$ cat src/rtl/host_stream_router.sv
// Packs a packetised host beat stream LSB-first into wide words and writes them to one of NUM_CH ports.
// Optional build macro HSR_CHECKSUM_EN adds a trailing XOR checksum beat per packet.
module host_stream_router #(
  parameter int unsigned IN_WIDTH   = 16,
  parameter int unsigned OUT_WIDTH  = 512,
  parameter int unsigned NUM_CH     = 2,
  parameter int unsigned ADDR_WIDTH = 9
) (
  input  logic                  clk,
  input  logic                  rst_n,
  input  logic [IN_WIDTH-1:0]   in_data,
  input  logic                  in_vld,
  output logic                  in_rdy,
  input  logic [NUM_CH-1:0]     ch_rdy,
  output logic [NUM_CH-1:0]     ch_wen,
  output logic [ADDR_WIDTH-1:0] wadr,
  output logic [OUT_WIDTH-1:0]  wdata,
  output logic                  busy,
  output logic                  err
);

  localparam int unsigned RATIO     = OUT_WIDTH / IN_WIDTH;
  localparam int unsigned CH_BITS   = (NUM_CH > 1) ? $clog2(NUM_CH) : 1;
  localparam int unsigned CNT_BITS  = IN_WIDTH - CH_BITS;
  localparam int unsigned BEAT_BITS = (RATIO > 1) ? $clog2(RATIO) : 1;

  typedef enum logic [1:0] {
    S_IDLE,
    S_ADDR,
    S_DATA,
    S_CSUM
  } state_t;

  state_t                state;
  logic [CH_BITS-1:0]    ch;
  logic [CNT_BITS-1:0]   words_left;
  logic [BEAT_BITS-1:0]  beat_cnt;
  logic [OUT_WIDTH-1:0]  acc;
  logic                  word_pend;
`ifdef HSR_CHECKSUM_EN
  logic [IN_WIDTH-1:0]   csum;
`endif

  logic                  sel_rdy;
  logic                  ch_ok;
  logic                  hdr_ok;
  logic                  write;
  logic                  accept;
  logic                  last_beat;
  logic [OUT_WIDTH-1:0]  word_next;

  assign ch_ok     = (32'(ch) < NUM_CH);
  assign hdr_ok    = (32'(in_data[IN_WIDTH-1 -: CH_BITS]) < NUM_CH);
  assign last_beat = (beat_cnt == BEAT_BITS'(RATIO - 1));

  // Channel-select of the ready/strobe; word_pend is only ever set for a valid channel.
  always_comb begin
    sel_rdy = 1'b0;
    ch_wen  = '0;
    for (int unsigned i = 0; i < NUM_CH; i++) begin
      if (ch == CH_BITS'(i)) begin
        sel_rdy   = ch_rdy[i];
        ch_wen[i] = word_pend && ch_rdy[i];
      end
    end
  end

  assign write  = |ch_wen;
  assign in_rdy = !(word_pend && !sel_rdy);
  assign accept = in_vld && in_rdy;
  assign busy   = (state != S_IDLE) || word_pend;

  // Accumulator with the current beat dropped into its slot.
  always_comb begin
    word_next = acc;
    word_next[32'(beat_cnt) * IN_WIDTH +: IN_WIDTH] = in_data;
  end

  always_ff @(posedge clk or negedge rst_n) begin
    if (!rst_n) begin
      state      <= S_IDLE;
      ch         <= '0;
      words_left <= '0;
      beat_cnt   <= '0;
      acc        <= '0;
      word_pend  <= 1'b0;
      err        <= 1'b0;
      wadr       <= '0;
      wdata      <= '0;
`ifdef HSR_CHECKSUM_EN
      csum       <= '0;
`endif
    end else begin
      if (write) begin
        word_pend <= 1'b0;
        wadr      <= wadr + 1'b1;
      end
      if (accept) begin
        case (state)
          S_IDLE: begin
            ch         <= in_data[IN_WIDTH-1 -: CH_BITS];
            words_left <= in_data[CNT_BITS-1:0];
            beat_cnt   <= '0;
            if (!hdr_ok) err <= 1'b1;
            state      <= S_ADDR;
          end
          S_ADDR: begin
            wadr  <= in_data[ADDR_WIDTH-1:0];
`ifdef HSR_CHECKSUM_EN
            csum  <= in_data;
`endif
            state <= S_DATA;
          end
          S_DATA: begin
`ifdef HSR_CHECKSUM_EN
            csum <= csum ^ in_data;
`endif
            if (last_beat) begin
              beat_cnt <= '0;
              acc      <= '0;
              wdata    <= word_next;
              if (ch_ok) word_pend <= 1'b1;
              if (words_left == '0) begin
`ifdef HSR_CHECKSUM_EN
                state <= S_CSUM;
`else
                state <= S_IDLE;
`endif
              end else begin
                words_left <= words_left - 1'b1;
              end
            end else begin
              acc      <= word_next;
              beat_cnt <= beat_cnt + 1'b1;
            end
          end
          S_CSUM: begin
`ifdef HSR_CHECKSUM_EN
            if (in_data != csum) err <= 1'b1;
`endif
            state <= S_IDLE;
          end
          default: state <= S_IDLE;
        endcase
      end
    end
  end

endmodule

$ cat config.mk
export PLATFORM = ihp-sg13g2
export DESIGN_NAME = host_stream_router
export DESIGN_NICKNAME = d
export VERILOG_FILES = /design/src/rtl/host_stream_router.sv
export SDC_FILE = /design/constraint.sdc
export NUM_CORES = 2
export LEC_CHECK = 0
export BUFFER_PORTS_ARGS = -buffer_cell sg13g2_buf_4
export CAP_MARGIN = 20
export CORE_UTILIZATION = 40
export DETAILED_ROUTE_END_ITERATION = 10
export PLACE_DENSITY_LB_ADDON = 0.1
export SYNTH_ARGS = -nofsm -noshare
export SYNTH_HDL_FRONTEND = slang
export SYNTH_SLANG_ARGS = --single-unit
$ cat constraint.sdc
create_clock -name clk -period 4.44 [get_ports clk]
set_clock_uncertainty 0.15 [all_clocks]
set_input_delay 0.222 -clock clk [delete_from_list [all_inputs] [get_ports clk]]
set_output_delay 0.222 -clock clk [all_outputs]
set_load 0.005 [all_outputs]
==> impl_metrics.tcl <==
set metrics [dict create \
    grt_pass1_vias 37900 \
    cts.reportedPaths.clkPinSlew_ns 0.02 \
    netSwitchingFraction_pct 21.5 \
    critical-path-top-delay-family "simple AND/OR/NAND/NOR gates" \
    pwr-share-comb_pct 12.2 \
    clk_latency_ns 0.42 \
    coreArea_um2 217000 \
    route.metal4.wl_mm 6.53 \
    taps 0 \
    worst_setup_path_end_kind "flop" \
    period_share_pct 68.5 \
    synth_top_area_share_pct 58.3 \
    tns_ns 0 \
    grt-ovfl-total 0 \
    synth_nets 4650 \
    clock_sinks 1041 \
    period_needed_ns 3.04 \
    die-area_um2 253000 \
    dr.pass1.iters 5 \
    vdd_drop_max_uv 5750 \
    status "complete, but fails checks" \
    grt_pass1_wl_mm 337 \
    rsz0062_at_grt "no" \
    n_antenna_cell 0 \
    grt_use_total_pct 12.1 \
    routed-wl-metal3_mm 117 \
    fp-row-count 123 \
    intPower_mw 20.9 \
    cts_tree "done" \
    pwr-share-seq_pct 53.7 \
    synth_area_um2 87500 \
    synth.distinct_cells 36 \
    slew_headroom_pct 56.7 \
    syn_avg_cell_area_um2 18.9 \
    layout-drive-gt1-share_pct 13.5 \
    cts_inserted_buffers 180 \
    p_leak_nw 7880 \
    dr.max_layer_used "Metal5" \
    tightest_slew_ns 1.08 \
    drv_cap 0 \
    path_cells "buf_1 -> nand3_1 -> nor2_2 -> nand4_1 -> buf_1 -> buf_1 -> buf_1 -> buf_1 -> o21ai_1" \
    critPathKind "flop to flop" \
    start_kind "flop" \
    path_buf_inv 5 \
    power_frac_clock_pct 34.1 \
    ys_seq_area_share_pct 58.3 \
    area_growth_pct 17.4 \
    max_freq_mhz 329 \
    port_buffers 545 \
    routed_wl_mm 243 \
    ys.flop_type "dfrbpq_1" \
    vias 37000 \
    hold_violations 0 \
    ios 547 \
    drt-metal2-wl_mm 120 \
    cp_max_fo 8 \
    post_dp_cell_area_um2 94100 \
    drc 0 \
    synth_seq_cells 1041 \
    drv_fanout 1 \
    nets 5608 \
    ctsHoldBuffers 21 \
    die-height_um 503 \
    chipWidth_um 503 \
    root_buffer "buf_16" \
    setup_viol 0 \
    dp_hpwl_mm 186 \
    gp_congestion 0.521 \
    p_per_area_nw_per_um2 259 \
    cp_data_arrival_time_ns 3.16 \
    synth_area_leader_cell "dfrbpq_1" \
    final_area_um2 103000 \
    slowest_stage "nand4_1" \
    yosys_warnings 1 \
    synthTopCellsByArea "dfrbpq_1 (58%), o21ai_1 (6.7%), mux2_1 (6.7%), nand2_1 (5.2%), nor2_1 (4.8%)" \
    h-tree-depth 5 \
    violations "max-fanout violations" \
    start_util_pct 40.3 \
    final-max-slew-violation-count 0 \
    hold_path_class "flop to flop" \
    cp.required_ns 4.56 \
    ctsResizeCount 0 \
    ant_nets 0 \
    dr.first_iter.drc_count 2290 \
    grt_max_degree 17 \
    p_sw_mw 5.73 \
    antenna_found_initial 0 \
    viasPerCell 6.63 \
    cpPeakStageDelay_ns 0.90 \
    cts_setup_buffers 0 \
    wl_per_cell_um 43.5 \
    clock_path_buffers 4 \
    syn_inst 4629 \
    crit_path_frequent_cell "buf_1" \
]
==> tightest hold or removal path: cells and delay by family, from the launching register on <==
kind,cells,cell delay (ns)
simple gates,1,0.04
compound gates,1,0.04
flops,1,0.17
==> cell type report <==
| class | instances | area (um^2) |
|---|---|---|
| sequential | 1041 | 51000 |
| inverter | 80 | 439 |
| fill | 12400 | 115000 |
| multi-input combinational | 2988 | 29400 |
| clock inverter | 1 | 5.44 |
| timing repair buffer | 1295 | 13600 |
| tie | 1 | 7.26 |
| clock buffer | 184 | 8350 |
==> through the flow <==
stage | setup WS (ns) | util (%) | total power, mW | instances | hold WS (ns)
finish | 1.40 | 47.3 | 26.6 | 5590 | 0.131
global route | 1.14 | 47.3 | 27.4 | 5590 | 0.142
CTS | 1.41 | 47.3 | 26.7 | 5590 | 0.133
detailed placement | 1.37 | 43.3 | 17.6 | 5384 | 0.126
global placement | 1.37 | 43.3 | 17.6 | 5384 | 0.121
floorplan | 2.94 | - | 16.3 | 4629 | 0.112
==> power groups by stage <==
stage               clock network (mW)  logic (mW)  registers (mW)
floorplan                            0        2.03            14.3
global placement                     0        3.23            14.4
detailed placement                   0        3.26            14.4
CTS                               9.08        3.28            14.3
global route                      9.45        3.60            14.4
finish                            9.07        3.25            14.3
==> Yosys cell counts (5+ instances only) <==
cell	instances
or4_1	22
buf_1	117
nor3_1	12
o21ai_1	650
a21oi_1	293
a21o_1	326
inv_1	78
nand3b_1	6
buf_8	111
and2_1	6
a22oi_1	25
buf_4	105
xor2_1	8
nor2_1	579
nand3_1	27
nor2b_1	37
nand2_1	624
dfrbpq_1	1041
or3_1	6
nor4_1	6
nor2_2	7
nand2b_1	5
buf_2	186
mux2_1	324
nand4_1	10
==> registers in the layout (all words and copies together) (netlist names) <==
signal      cells
acc           496
beat_cnt        5
ch              1
state           2
wadr            9
wdata         512
word_pend       1
words_left     15
==> placed cells by master, fill, tap and decap left out, types with 2 or more instances in the layout <==
cell type         n
a21o_1          326
a21oi_1         293
a22oi_1          25
and2_1            6
and3_1            2
and4_1            2
buf_1           719
buf_16          184
buf_2             9
buf_4           546
dfrbpq_1       1041
dlygate4sd3_1    21
inv_1            79
inv_2             2
mux2_1          324
nand2_1         624
nand2_2           3
nand2b_1          5
nand3_1          27
nand3b_1          6
nand4_1          10
nor2_1          579
nor2_2            7
nor2b_1          37
nor3_1           12
nor3_2            2
nor4_1            6
o21ai_1         650
or2_1             2
or3_1             6
or4_1            22
xor2_1            8
==> path summary, 6_finish.rpt <==
| path | slack [ns] | startpoint | end | cells past startpoint |
|---|---|---|---|---|
| worst max-delay path | 1.40 | beat_cnt[2]$_DFFE_PN0P_ | wdata[507]$_DFFE_PN0P_ | 9 |
| worst min-delay path | 0.13 | acc[8]$_DFFE_PN0P_ | acc[8]$_DFFE_PN0P_ | 2 |
| worst max register to register | 1.40 | beat_cnt[2]$_DFFE_PN0P_ | wdata[507]$_DFFE_PN0P_ | 9 |
| worst min register to register | 0.13 | acc[8]$_DFFE_PN0P_ | acc[8]$_DFFE_PN0P_ | 2 |
| max in group asynchronous | 2.42 | rst_n | acc[249]$_DFFE_PN0P_ | 8 |
| min in group asynchronous | 0.27 | rst_n | acc[319]$_DFFE_PN0P_ | 2 |
==> kinds of logic (layout without fill, tap and decap cells) <==
kind of cell	Yosys count	in the layout	share of synthesized area (%)
other	1	1	0.00829
and+or+nand+nor	1361	1361	11.9
DFF	1041	1041	58.3
AOI/OAI and AO/OA	1295	1295	14.8
buffers and inverters	599	1560	8.13
muxes	324	324	6.72
xor gates and xnor gates	8	8	0.133
==> layer usage <==
layer,vias up,GRT usage (%)
Metal3,704,21.1
Metal2,18100,27.8
Metal5,-,0
Metal1,18300,-
Metal4,4,0.207
No activity file was read; power rests on OpenSTA's default activity.
